## src/rtl/fetch_if.sv

```systemverilog
// fetch_if: control inputs, instruction-memory port and IF/ID outputs of the fetch stage
interface fetch_if #(
    parameter int INST_LENGTH = 32,
    parameter int ADDR_LENGTH = 32
);
    logic                   PCSel;
    logic [ADDR_LENGTH-1:0] alu_target;
    logic                   stall;
    logic                   imem_req;
    logic [ADDR_LENGTH-1:0] imem_addr;
    logic [INST_LENGTH-1:0] imem_rdata;
    logic                   imem_ready;
    logic [INST_LENGTH-1:0] id_inst;
    logic [ADDR_LENGTH-1:0] id_pc;
    logic [ADDR_LENGTH-1:0] id_pc4;
    logic                   id_valid;
    modport master (
        input  PCSel, alu_target, stall, imem_rdata, imem_ready,
        output imem_req, imem_addr, id_inst, id_pc, id_pc4, id_valid
    );
    modport slave (
        output PCSel, alu_target, stall, imem_rdata, imem_ready,
        input  imem_req, imem_addr, id_inst, id_pc, id_pc4, id_valid
    );
endinterface

```

## src/rtl/fetch_stage.sv

```systemverilog
// fetch_stage: PC owner, request/ready instruction fetch and IF/ID pipeline register
module fetch_stage #(
    parameter int INST_LENGTH = 32,
    parameter int ADDR_LENGTH = 32,
    parameter logic [ADDR_LENGTH-1:0] RESET_PC = 32'h00000000,
    parameter logic [INST_LENGTH-1:0] NOP_INST = 32'h00000013
) (
    input  logic clk,
    input  logic rst,
    fetch_if.master bus
);
    typedef enum logic [1:0] {BOOT, FETCH, HELD, DRAIN} state_t;
    state_t                 state_q, state_d;
    logic [ADDR_LENGTH-1:0] pc_q, pc_d, redirect_pc_q, redirect_pc_d;
    logic [ADDR_LENGTH-1:0] id_pc_q, id_pc_d, id_pc4_q, id_pc4_d;
    logic [INST_LENGTH-1:0] id_inst_q, id_inst_d, skid_q, skid_d;
    logic                   id_valid_q, id_valid_d, outstanding_q, outstanding_d;
    logic [ADDR_LENGTH-1:0] target, pc4;
    logic                   req, done;

    assign target        = bus.alu_target & ~ADDR_LENGTH'(3);
    assign pc4           = pc_q + ADDR_LENGTH'(4);
    assign bus.imem_req  = req;
    assign bus.imem_addr = pc_q;
    assign bus.id_inst   = id_inst_q;
    assign bus.id_pc     = id_pc_q;
    assign bus.id_pc4    = id_pc4_q;
    assign bus.id_valid  = id_valid_q;

    // next-state: redirect beats completion beats stall; DRAIN keeps the old address until the memory lets go
    always_comb begin
        state_d       = state_q;
        pc_d          = pc_q;
        redirect_pc_d = redirect_pc_q;
        skid_d        = skid_q;
        id_inst_d     = id_inst_q;
        id_pc_d       = id_pc_q;
        id_pc4_d      = id_pc4_q;
        id_valid_d    = id_valid_q;
        req           = (state_q == DRAIN) || (state_q == FETCH && (!bus.stall || outstanding_q));
        done          = req && bus.imem_ready;
        outstanding_d = req && !bus.imem_ready;
        case (state_q)
            BOOT: begin
                state_d = FETCH;
                if (bus.PCSel) pc_d = target;
            end
            FETCH: begin
                if (bus.PCSel) begin
                    id_inst_d  = NOP_INST;
                    id_valid_d = 1'b0;
                    if (outstanding_q && !bus.imem_ready) begin
                        redirect_pc_d = target;
                        state_d       = DRAIN;
                    end else begin
                        pc_d = target;
                    end
                end else if (done && !bus.stall) begin
                    id_inst_d  = bus.imem_rdata;
                    id_pc_d    = pc_q;
                    id_pc4_d   = pc4;
                    id_valid_d = 1'b1;
                    pc_d       = pc4;
                end else if (done) begin
                    skid_d  = bus.imem_rdata;
                    state_d = HELD;
                end else if (!bus.stall) begin
                    id_inst_d  = NOP_INST;
                    id_valid_d = 1'b0;
                end
            end
            HELD: begin
                if (bus.PCSel) begin
                    pc_d       = target;
                    skid_d     = NOP_INST;
                    id_inst_d  = NOP_INST;
                    id_valid_d = 1'b0;
                    state_d    = FETCH;
                end else if (!bus.stall) begin
                    id_inst_d  = skid_q;
                    id_pc_d    = pc_q;
                    id_pc4_d   = pc4;
                    id_valid_d = 1'b1;
                    pc_d       = pc4;
                    state_d    = FETCH;
                end
            end
            DRAIN: begin
                if (bus.PCSel) redirect_pc_d = target;
                if (bus.imem_ready) begin
                    pc_d    = redirect_pc_d;
                    state_d = FETCH;
                end
            end
            default: state_d = BOOT;
        endcase
    end

    // state and pipeline registers; reset abandons any in-flight request
    always_ff @(posedge clk or posedge rst) begin
        if (rst) begin
            state_q       <= BOOT;
            pc_q          <= RESET_PC;
            redirect_pc_q <= RESET_PC;
            skid_q        <= NOP_INST;
            id_inst_q     <= NOP_INST;
            id_pc_q       <= '0;
            id_pc4_q      <= '0;
            id_valid_q    <= 1'b0;
            outstanding_q <= 1'b0;
        end else begin
            state_q       <= state_d;
            pc_q          <= pc_d;
            redirect_pc_q <= redirect_pc_d;
            skid_q        <= skid_d;
            id_inst_q     <= id_inst_d;
            id_pc_q       <= id_pc_d;
            id_pc4_q      <= id_pc4_d;
            id_valid_q    <= id_valid_d;
            outstanding_q <= outstanding_d;
        end
    end
endmodule

```

## src/flat_wrapper.sv

```systemverilog
// flat-port wrapper written by rule: the top's interface ports become plain ports
module fetch_stage_flat 
#(
    parameter int INST_LENGTH = 32,
    parameter int ADDR_LENGTH = 32,
    parameter logic [ADDR_LENGTH-1:0] RESET_PC = 32'h00000000,
    parameter logic [INST_LENGTH-1:0] NOP_INST = 32'h00000013
)
  (clk, rst, bus_PCSel, bus_alu_target, bus_stall, bus_imem_rdata, bus_imem_ready, bus_imem_req, bus_imem_addr, bus_id_inst, bus_id_pc, bus_id_pc4, bus_id_valid);
  fetch_if #(.INST_LENGTH(INST_LENGTH), .ADDR_LENGTH(ADDR_LENGTH)) bus_i ();
  input  logic clk;
  input  logic rst;
  input wire logic [$bits(bus_i.PCSel)-1:0] bus_PCSel;
  input wire logic [$bits(bus_i.alu_target)-1:0] bus_alu_target;
  input wire logic [$bits(bus_i.stall)-1:0] bus_stall;
  input wire logic [$bits(bus_i.imem_rdata)-1:0] bus_imem_rdata;
  input wire logic [$bits(bus_i.imem_ready)-1:0] bus_imem_ready;
  output wire logic [$bits(bus_i.imem_req)-1:0] bus_imem_req;
  output wire logic [$bits(bus_i.imem_addr)-1:0] bus_imem_addr;
  output wire logic [$bits(bus_i.id_inst)-1:0] bus_id_inst;
  output wire logic [$bits(bus_i.id_pc)-1:0] bus_id_pc;
  output wire logic [$bits(bus_i.id_pc4)-1:0] bus_id_pc4;
  output wire logic [$bits(bus_i.id_valid)-1:0] bus_id_valid;
  assign bus_i.PCSel = bus_PCSel;
  assign bus_i.alu_target = bus_alu_target;
  assign bus_i.stall = bus_stall;
  assign bus_i.imem_rdata = bus_imem_rdata;
  assign bus_i.imem_ready = bus_imem_ready;
  assign bus_imem_req = bus_i.imem_req;
  assign bus_imem_addr = bus_i.imem_addr;
  assign bus_id_inst = bus_i.id_inst;
  assign bus_id_pc = bus_i.id_pc;
  assign bus_id_pc4 = bus_i.id_pc4;
  assign bus_id_valid = bus_i.id_valid;
  fetch_stage #(.INST_LENGTH(INST_LENGTH), .ADDR_LENGTH(ADDR_LENGTH), .RESET_PC(RESET_PC), .NOP_INST(NOP_INST)) u_core (.clk(clk), .rst(rst), .bus(bus_i));
endmodule
```

## config.mk

```make
export PLATFORM = asap7
export DESIGN_NAME = fetch_stage_flat
export DESIGN_NICKNAME = d
export VERILOG_FILES = /design/src/rtl/fetch_if.sv /design/src/rtl/fetch_stage.sv /design/src/flat_wrapper.sv
export SDC_FILE = /design/constraint.sdc
export NUM_CORES = 1
export LEC_CHECK = 0
export BUFFER_PORTS_ARGS = -buffer_cell BUFx2_ASAP7_75t_R
export CORE_ASPECT_RATIO = 0.6
export CORE_MARGIN = 0.5
export CORE_UTILIZATION = 62
export CORNER = BC
export CTS_CLUSTER_SIZE = 24
export DETAILED_ROUTE_END_ITERATION = 8
export PLACE_DENSITY = 0.95
export SLEW_MARGIN = 10
export SYNTH_ARGS = -nofsm -noshare
export SYNTH_HDL_FRONTEND = slang
export SYNTH_SLANG_ARGS = --single-unit
```

## constraint.sdc

```tcl
# times in ps, capacitances in fF
create_clock -name clk -period 1200 [get_ports clk]
set_clock_uncertainty 10 [all_clocks]
set_input_delay 180 -clock clk [delete_from_list [all_inputs] [get_ports clk]]
set_output_delay 180 -clock clk [all_outputs]
set_load 1 [all_outputs]
```

# == After elaboration in Yosys (flattened, before gate mapping) ==
# Index checks and enable logic that the tools add are counted.
# word_totals
ff_bits,196
inputBits,69
out_inout_bits,130
wordCells,97
# classes
add_sub_neg,1
n_eq_ne,22
muxes,47
reduce_logical,18
# op_table
op,count
two-way mux 32 bit,26
case mux 32 bit (2 select lines),5
case mux 32 bit (4 select lines),1
"adder 32 x 3 -> 32 bit, second input constant",1
"!= test 2 bit, second input constant",10
AND reduction 5 bit,4
"!= test 3 bit, second input constant",5
two-way mux 2 bit,7
"!= test 4 bit, second input constant",2
case mux 2 bit (4 select lines),1
two-way mux 1 bit,6
logical AND 1 bit,5
"== test 2 bit, second input constant",2
AND reduction 4 bit,1
nonzero test 2 bit,2
"!= test 3 x 2 -> 1 bit, second input constant",1
AND reduction 3 bit,1
"== test 2 x 1 -> 1 bit, second input constant",1
logical NOT 1 bit,2
logical NOT 2 bit,1
logical OR 1 bit,2
"!= test 2 x 1 -> 1 bit, second input constant",1
case mux 1 bit (2 select lines),1

# == Longest topological paths before layout ==
# Gate-level depths: netlist of run 1.
# depth
depth_word,9
mapped_depth,9
depth_no_buf,5

# == Worst setup path after synthesis of run 1 ==
# Ideal clock, no wire load.
# synth_path
path_type,input -> output
startpoint,in bus_stall
endpoint,out bus_imem_req
arrival_time_ps,226.8
path_slack_ps,783.2
cell_stages,3
path_buffers,1
cell_sequence,BUFx2 NAND2x1 OA21x2
# synth_via
elab_chain_cells,4
# synth_rtl
item,line,rtl
from (decl),flat_wrapper.sv:15,input wire logic [$bits(bus_i.stall)-1:0] bus_stall;
logical NOT 1 bit,fetch_stage.sv:40,req = (state_q == DRAIN) || (state_q == FETCH && (!bus.stall || outstanding_q));
logical OR 1 bit,fetch_stage.sv:40,
logical AND 1 bit,fetch_stage.sv:40,
logical OR 1 bit,fetch_stage.sv:40,
to (decl),flat_wrapper.sv:18,output wire logic [$bits(bus_i.imem_req)-1:0] bus_imem_req;
# Every way passes these cells.

# == Final worst setup path of run 1 ==
# layout_path
startpoint,in bus_PCSel
endpoint,"reg u_core.id_pc_q[29], in the netlist u_core.bus.id_pc[29]"
# layout_via
elab_chain_cells,2
elab_cells_between_ends,3
cone_classes,eq/ne (2); reduce/logical (1)
# layout_rtl
item,line,rtl
from (decl),flat_wrapper.sv:13,input wire logic [$bits(bus_i.PCSel)-1:0] bus_PCSel;
!= test 2 bit (no source line),--,
AND reduction 5 bit (no source line) *,--,
to (signal assigned),fetch_stage.sv:117,id_pc_q <= id_pc_d;
to (decl),fetch_stage.sv:15,"logic [ADDR_LENGTH-1:0] id_pc_q, id_pc_d, id_pc4_q, id_pc4_d;"
# Mark *: on every way between the ends. The rest lies on a longest branch, timed or not.
# A chain may end at the register's enable or synchronous reset.

==> results of run 1 <==
## worst paths after layout
path | start | to | slack (ps) | depth (start not counted)
min | u_core.redirect_pc_q[0] | u_core.bus.imem_addr[0] | 28 | 1
max reg2reg | u_core.state_q[0] | u_core.bus.id_pc4[23] | 678 | 6
min in group asynchronous | rst | u_core.bus.id_inst[6] | 121 | 2
min reg2reg | u_core.redirect_pc_q[0] | u_core.bus.imem_addr[0] | 28 | 1
max | bus_PCSel | u_core.bus.id_pc[29] | 538 | 8
max in group asynchronous | rst | u_core.redirect_pc_q[23] | 904 | 4
## cells in the mapped netlist, types with 11 or more instances
cell	count	area share, %
DFFASRHQNx1	194	48
INVx1	183	5.3
OA21x2	91	6.1
AO21x1	71	4.1
BUFx2	66	3.2
NAND2x1	62	3.6
NOR2x1	55	3.2
AO221x1	42	4.0
AO22x1	36	3.1
OR3x1	26	1.5
AND2x2	25	1.4
AND3x1	24	1.4
OAI21x1	24	1.8
OR4x1	15	1.0
AOI22x1	11	1.1
BUFx3	11	0.63
OAI22x1	11	1.1
XNOR2x2	11	1.2
## report_power, final
group | switching, W | internal [W] | leakage (nW)
Sequential | 0.0000580 | 0.000323 | 22.5
Clock | 0.0000888 | 0.000101 | 4.42
Combinational | 0.000149 | 0.000167 | 50.7
Total | 0.000296 | 0.000591 | 77.6
## through the flow
step           setup WS [ps]  total power, W  cell area (µm²)  hold slack [ps]
5_1_grt                  547        0.000912              176             29.2
3_3_place_gp             524        0.000691              171             27.8
6_report                 538        0.000887              176             27.6
4_1_cts                  583        0.000885              176             27.9
3_5_place_dp             520        0.000698              171             28.1
2_1_floorplan            502        0.000618              160             26.9
## state kept, by name, summed over array words and instances, names as in the netlist
signal and count:
u_core.bus.id_pc4 32, u_core.redirect_pc_q 32, u_core.bus.id_pc 30, u_core.outstanding_q 1
u_core.bus.id_valid 1, u_core.skid_q 32, u_core.bus.imem_addr 32, u_core.bus.id_inst 32
u_core.state_q 2
## worst max-delay path: cells and delay by family
kind | cells | cell delay (ps)
AND/OR/NAND/NOR | 2 | 62
buffers and inverters | 4 | 261
AO/OA/AOI/OAI | 2 | 97
## layout make-up
class | instances | area share [%]
clock inverter | 7 | 0.340
timing repair buffer | 202 | 8.65
multi-input combinational | 585 | 35.9
clock buffer | 23 | 2.43
tap | 88 | 1.46
inverter | 184 | 4.60
sequential | 194 | 41.8
tie | 194 | 4.82
## cell families (layout without fill, tap and decap cells)
| group | Yosys count | after routing |
|---|---|---|
| compound gates | 334 | 334 |
| simple gates | 237 | 237 |
| flops | 194 | 194 |
| buf+inv | 269 | 416 |
| other cells | 1 | 194 |
| xor+xnor | 14 | 14 |
## routing by layer
| metal | vias up | part of all wire, % | GRT usage (%) |
|---|---|---|---|
| M1 | 4023 | - | - |
| M2 | 6068 | 33 | 36.9 |
| M3 | 1178 | 45 | 26.6 |
| M4 | 161 | 19 | 5.72 |
| M5 | 0 | 3.1 | 3.32 |
| M6 | 0 | 0 | 0 |
| M7 | - | 0 | 0 |
==> results.toml, run 1 <==
[run_status]
status = "complete, no violations"

[worst_setup_path]
cp.required_ps = 1238
worstPathMaxFanout = 50
cp-end-kind = "register"
crit_slowest_cell = "INVx1"
start_kind = "input port"
slowest_delay_ps = 128
criticalPathCategory = "in2reg"
arrival_ps = 700
path_cells = "BUFx2 > INVx1 > AND3x1 > BUFx3 > OA21x2 > BUFx3 > NAND2x1 > OA21x2"

[synthesis]
synth_comb_area_leader = "compound AO/OA/AOI/OAI gates"
yosys.area_share.adder_pct = 0
synth_compound_area_share_pct = 25.9
synth_cell_type_count = 41
synth-simple-area-share_pct = 14.3
synthXorXnorAreaFrac_pct = 1.49
syn_area_um2 = 152
ys_seq_area_share_pct = 48.5
syn_inst = 1049
ys_seq_elements = 194
synth_top_flop_cell = "DFFASRHQNx1"
syn_area_per_cell_um2 = 0.145
ys_warn_count = 1
async_flop_share_pct = 100

[pwr]
leakagePower_nw = 77.6
power_density_nw_per_um2 = 5040
vdd_drop_max_uv = 1620

[drt]
wl_per_cell_um = 2.28
wl_m3_um = 1530
routed_via_density = 7.74
ant_nets = 0
vias = 11400
routed_wl_um = 3370
dr.pass1.iters = 4
dr_wl_m4_um = 634
wl_m2_um = 1100
drc = 0
drt_iter0_markers = 445

[cts]
clock_latency_ps = 66
cts_resized = 0
clock-root-buffer = "BUFx4"
clock_path_buffers = 2
clkSinkCount = 194
postCtsSetupBuffers = 0
cts_made_buffers = 17
cts_tree = "built"
hold_buffers = 0
h-tree-depth = 4
path_clk_slew_ps = 14

[final_layout]
mostFrequentLayoutCell = "BUFx2"
final_util_pct = 73.6
instances_no_fill = 1477
layout.area.seq_um2 = 73.5
drive_gt1_share_pct = 29.5
final_cell_mix = "BUFx2 (198), DFFASRHQNx1 (194), TIEHIx1 (194)"
fillCellCount = 1182
diodes = 0
nets = 1447
area_delta_synth_final_pct = 16.0
multi_input_area_um2 = 63.2

[placement]
routabilityCongestion = 0.580
dp_cells = 1446
io_buffers = 196
post-dp-hpwl_um = 2380

[die]
std_cell_rows = 44
core_area_um2 = 239
io_pins = 199
dieArea_um2 = 278
die_x_um = 21.2
fp.dieH_um = 13.1
start_util_pct = 63.4

[grt]
grt_usage_pct = 14.6
grt_pass1_wl_um = 5250
grt_pass1_vias = 10400
grt-ovfl-total = 0
grt_start_max_net_pins = 132

[sta]
tightestPinTransition_ps = 228
slew_headroom_pct = 28.6
grt_setup_unrepaired = "no"
fin_crit_ps = 662
period_share_pct = 55.2
fmax_mhz = 1510
hold_violations = 0
fin_tns_setup_ps = 0
finalSetupViolCount = 0
slew_violations = 0

[min_path]
hold_path_class = "reg2reg"

[job]
drv_cap = 0
No activity file was read; power rests on OpenSTA's default activity.
==> inputs of run 2 (changes only) <==
ABC_AREA = 1   (was unset)
CORE_UTILIZATION = 52   (was 62)
PLACE_DENSITY = 0.86   (was 0.95)
clock period = 600 ps   (was 1200 ps; I/O delays follow)
==> run 2 against run 1 <==
Effect of this change:
- register-to-register slack got worse by 490 ps
- clock-buffer cell count fell by 4
- flip-flop and latch count did not move
- core utilization fell by 11 points
- synthesized cell count rose by 18%
- first-iteration DRC count fell by 32%
- wire length rose by 5.8%
- combinational power rose to 4.8 times the previous value
- cell area rose by 9.0%
- critical path depth did not move
- worst hold slack improved by 1.2 ps
- die area rose by 26%
- critical endpoint is now u_core.bus.imem_addr[27]
- highest routed layer unchanged
==> results.toml, run 2 <==
[run_status]
status = "complete, no violations"

[sta]
hold_violations = 0
fin_tns_setup_ps = 0
tightestPinTransition_ps = 213
period_share_pct = 67.9
grt_setup_unrepaired = "no"
slew_violations = 0
fmax_mhz = 2460
slew_headroom_pct = 33.4
fin_crit_ps = 407
finalSetupViolCount = 0

[synthesis]
synthTopCellsByCount = "INVx1 (217), NOR2x1 (197), DFFASRHQNx1 (194), NAND2x1 (137), AO21x1 (106)"
synth_cell_type_count = 31
async_flop_share_pct = 100
synth_top_area_share_pct = 45.3
yosysTopAreaCell = "DFFASRHQNx1"
ys_seq_area_share_pct = 45.3
ys_warn_count = 1
syn_area_um2 = 162
ys_seq_elements = 194
yosysMostFrequentCell = "INVx1"
syn_area_per_cell_um2 = 0.131
syn_inst = 1235
synthTopCellsByArea = "DFFASRHQNx1 (45%), NOR2x1 (11%), NAND2x1 (7.4%)"
synth_top_flop_cell = "DFFASRHQNx1"

[pwr]
power_density_nw_per_um2 = 15900
switching_share_pct = 40.4
combPwrFrac_pct = 49.4
p_seq_share_pct = 33.8
p_switching_w = 0.00123
internal_power_w = 0.00182
pwr-share-clk_pct = 16.8
leakagePower_nw = 89.9
vdd_drop_max_uv = 3930

[final_layout]
multi_input_area_um2 = 73.4
layout.area.seq_um2 = 73.5
diodes = 0
area_delta_synth_final_pct = 18.3
fillCellCount = 1548
final_cell_mix = "INVx1 (216), NOR2x1 (197), BUFx2 (197)"
instances_no_fill = 1699
drive_gt1_share_pct = 24.8
mostFrequentLayoutCell = "INVx1"
nets = 1655
final_util_pct = 62.5

[placement]
io_buffers = 196
dp_cells = 1666
routabilityCongestion = 0.564
post-dp-hpwl_um = 2500

[die]
die_x_um = 23.8
io_pins = 199
start_util_pct = 52.9
std_cell_rows = 50
core_area_um2 = 307
dieArea_um2 = 349
fp.dieH_um = 14.7

[cts]
path_clk_slew_ps = 13
clock-root-buffer = "BUFx8"
clock_latency_ps = 65
cts_made_buffers = 17
clkSinkCount = 194
postCtsSetupBuffers = 0
h-tree-depth = 4
cts_resized = 0
hold_buffers = 0
cts_tree = "built"
clock_path_buffers = 2

[worst_setup_path]
crit_family = "simple AND/OR/NAND/NOR gates"
slowest_delay_ps = 90
arrival_ps = 444
crit_top_cell = "NOR2x1"
start_kind = "register"
startpoint = "u_core.state_q[0]"
path_buf_inv = 2
criticalPathCategory = "reg2reg"
worstPathMaxFanout = 32
timing.rr.start = "u_core.state_q[0]"
path_cells = "NOR2x1 > INVx1 > OA22x2 > OAI21x1 > NOR2x2 > INVx2 > NOR2x1 > AOI21x1"
cp.required_ps = 637
cp-end-kind = "register"
crit_slowest_cell = "NOR2x1"

[drt]
drc = 0
dr.pass1.iters = 6
vias = 12000
routed_via_density = 7.08
drt_iter0_markers = 302
wl_per_cell_um = 2.09
ant_nets = 0
routed_wl_um = 3560

[grt]
grt-ovfl-total = 0
grt_pass1_wl_um = 5560
grt_start_max_net_pins = 102
grt_usage_pct = 12.6
grt_pass1_vias = 10900

[min_path]
hold_path_class = "in2async"

[job]
drv_cap = 0
[run 2: logic make-up (layout without fill, tap and decap cells)]
group,after synthesis,in the layout,synth area share [%]
other,1,194,0.0270
and+or+nand+nor,400,400,21.9
DFF,194,194,45.3
xor gates and xnor gates,13,13,1.29
AOI/OAI and AO/OA,334,334,22.1
buffers and inverters,293,464,9.39
[run 2: area by class of cell]
cell class                      instances  area share, %
Inverter                              224           5.19
Tie cell                              194           4.42
Clock inverter                         13           1.18
Clock buffer                           19           2.93
Timing Repair Buffer                  208           8.18
Sequential cell                       194           38.3
Multi-Input combinational cell        747           38.3
Tap cell                              100           1.52
[run 2: worst reg2reg max path, stage by stage, from the launching register on]
cell	delay [ps]
DFFASRHQNx1	70
NOR2x1	91
INVx1	36
OA22x2	29
OAI21x1	12
NOR2x2	41
INVx2	64
NOR2x1	30
AOI21x1	11
[run 2: stage by stage]
stage / hold slack (ps) / power, W / setup WS, ps / instance area (µm²)
after floorplan: 26.9 / 0.00223 / 243 / 171
after global placement: 28.4 / 0.00251 / 168 / 184
after detailed placement: 28.9 / 0.00254 / 165 / 184
after CTS: 29.1 / 0.00305 / 198 / 192
after global routing: 24.9 / 0.00316 / 180 / 192
final: 28.8 / 0.00305 / 193 / 192
[run 2: final timing paths]
path / end / slack, ps / cells past startpoint
min in group clk: u_core.bus.id_pc4[20] / 30 / 1
max reg2reg: u_core.bus.imem_addr[27] / 193 / 8
min reg2reg: u_core.bus.id_pc4[20] / 30 / 1
min: u_core.bus.id_pc4[29] / 29 / 2
max in group asynchronous: u_core.redirect_pc_q[21] / 388 / 4
max: u_core.bus.imem_addr[27] / 193 / 8
[run 2: power by group through the flow]
stage | logic (W) | clock network (W) | registers (W)
2_1_floorplan | 0.00122 | 0 | 0.00101
3_3_place_gp | 0.00148 | 0 | 0.00104
3_5_place_dp | 0.00150 | 0 | 0.00104
4_1_cts | 0.00151 | 0.000518 | 0.00103
5_1_grt | 0.00158 | 0.000535 | 0.00104
6_report | 0.00151 | 0.000513 | 0.00103
[run 2: layer usage]
metal | GRT usage, % | vias to the layer above | routed length (µm)
M7 | 0 | - | 0
M6 | 0 | 0 | 0
M5 | 3.15 | 0 | 120
M4 | 4.17 | 153 | 484
M3 | 23.3 | 918 | 1600
M2 | 31.9 | 6584 | 1350
M1 | - | 4367 | -
==> inputs of run 3 (changes only) <==
CORE_UTILIZATION = 58   (was 52)
PLACE_DENSITY = 0.91   (was 0.86)
clock period = 400 ps   (was 600 ps; I/O delays follow)
==> run 3 against run 2 <==
Effect of this change:
- flip-flop and latch count is the same
- non-clock buffer count rose by 8
- sequential power grew 50%
- critical path depth grew 1
- total power rose by 51%
- setup slack lost 130 ps
- core utilization rose by 7.6 points
- largest cell class unchanged
- via count up 1.3%
- largest power group unchanged
==> results.toml, run 3 (synthesis results as in run 2) <==
[drt]
routed_wl_um = 3520
routed_via_density = 7.16
wl_per_cell_um = 2.07
ant_nets = 0
drt_iter0_markers = 330
dr_wl_m4_um = 493
vias = 12200
wl_m2_um = 1260
dr.pass1.iters = 4
drc = 0
wl_m3_um = 1630

[die]
dieArea_um2 = 315
std_cell_rows = 47
die_x_um = 22.6
fp.dieH_um = 14.0
start_util_pct = 59.3
core_area_um2 = 273
io_pins = 199

[job]
drv_cap = 0

[run_status]
status = "complete, no violations"

[final_layout]
fillCellCount = 1385
layout.area.seq_um2 = 73.5
final_cell_mix = "INVx1 (216), BUFx2 (198), NOR2x1 (197)"
final_util_pct = 70.1
diodes = 0
drive_gt1_share_pct = 25.1
nets = 1663
mostFrequentLayoutCell = "INVx1"
area_delta_synth_final_pct = 18.1
multi_input_area_um2 = 73.4

[cts]
clock_path_buffers = 2
clock_latency_ps = 66
cts_resized = 0
postCtsSetupBuffers = 0
cts_tree = "built"
h-tree-depth = 4
path_clk_slew_ps = 11
clock-root-buffer = "BUFx8"
hold_buffers = 0
clkSinkCount = 194
cts_made_buffers = 17

[worst_setup_path]
cp-end-kind = "register"
startpoint = "u_core.state_q[0]"
path_cells = "INVx2 > NAND2x2 > NAND2x1 > AND2x4 > INVx3 > AOI21x1 > INVx2 > AO21x1 > OAI21x1"
r2r_setup_slack_ps = 62
cp.required_ps = 434
crit_top_cell = "INVx2"
arrival_ps = 372
timing.rr.start = "u_core.state_q[0]"
start_kind = "register"
crit_slowest_cell = "DFFASRHQNx1"
slowest_delay_ps = 68
criticalPathCategory = "reg2reg"
worstPathMaxFanout = 38

[sta]
hold_violations = 0
fin_crit_ps = 338
grt_setup_unrepaired = "no"
fmax_mhz = 2960
finalSetupViolCount = 0
tightestPinTransition_ps = 219
period_share_pct = 84.4
slew_violations = 0
fin_tns_setup_ps = 0
slew_headroom_pct = 31.7

[grt]
grt_start_max_net_pins = 95
grt-ovfl-total = 0
grt_pass1_wl_um = 5520
grt_usage_pct = 13.8
grt_pass1_vias = 11100

[pwr]
p_switching_w = 0.00182
p_seq_share_pct = 33.6
combPwrFrac_pct = 49.4
switching_share_pct = 39.5
leakagePower_nw = 90.7
total_power_w = 0.00461
vdd_drop_max_uv = 10200
internal_power_w = 0.00279
pwr-share-clk_pct = 17.0
power_density_nw_per_um2 = 24000

[placement]
io_buffers = 196
post-dp-hpwl_um = 2530
routabilityCongestion = 0.584

[min_path]
hold_path_class = "in2reg"
min_from = "bus_imem_ready"
-- run 3: cell count changes in the layout (fill, tap and decap cells not counted), sizes merged --
cell | previous run | this run
BUF | 227 | 241
CKINVDC | 4 | 0
INV | 233 | 231
-- run 3: layout make-up --
cell class                 instances  share of cell area (%)
inverter                         224                    5.20
multi-input combinational        747                    38.3
clock inverter                     7                   0.274
tie                              194                    4.43
sequential                       194                    38.4
timing repair buffer             216                    8.49
clock buffer                      25                    3.49
tap                               94                    1.43
-- run 3: per-stage QoR --
stage	setup WS (ps)	area, µm²	hold WS, ps	instances
2_1_floorplan	72.7	171	26.9	1428
3_3_place_gp	72.9	184	28.6	1669
3_5_place_dp	69.1	184	28.5	1669
4_1_cts	69.0	192	4.24	1701
5_1_grt	54.5	192	2.67	1701
6_report	62.3	192	5.31	1701
-- run 3: worst paths after layout --
path / endpoint / depth (start not counted)
setup / recovery: u_core.bus.id_pc4[20] / 9
setup reg to reg: u_core.bus.id_pc4[20] / 9
min in group asynchronous: u_core.bus.id_pc4[1] / 2
hold reg to reg: u_core.bus.id_pc4[20] / 1
hold / removal: u_core.outstanding_q / 2
max in group asynchronous: u_core.bus.id_pc4[5] / 3
-- run 3: power by group through the flow --
stage	logic, W	registers (W)	clock network, W
after detailed placement	0.00225	0.00156	0
after global routing	0.00238	0.00157	0.000808
final	0.00228	0.00155	0.000781
after global placement	0.00222	0.00155	0
after floorplan	0.00183	0.00152	0
after CTS	0.00227	0.00155	0.000783
-- run 3: metal layers --
metal  up-vias  global-route usage [%]  share of wire (%)
M1        4383                       -                  -
M2        6620                    35.0                 36
M3         998                    25.8                 46
M4         177                    3.67                 14
M5           0                    3.75                3.8
M6           0                       0                  0
M7           -                       0                  0
-- run 3: worst max-delay path: cells and delay by family, from the launching register on --
family | cells | cell delay (ps)
simple gates | 3 | 60
compound gates | 3 | 77
flops | 1 | 68
buf+inv | 3 | 94
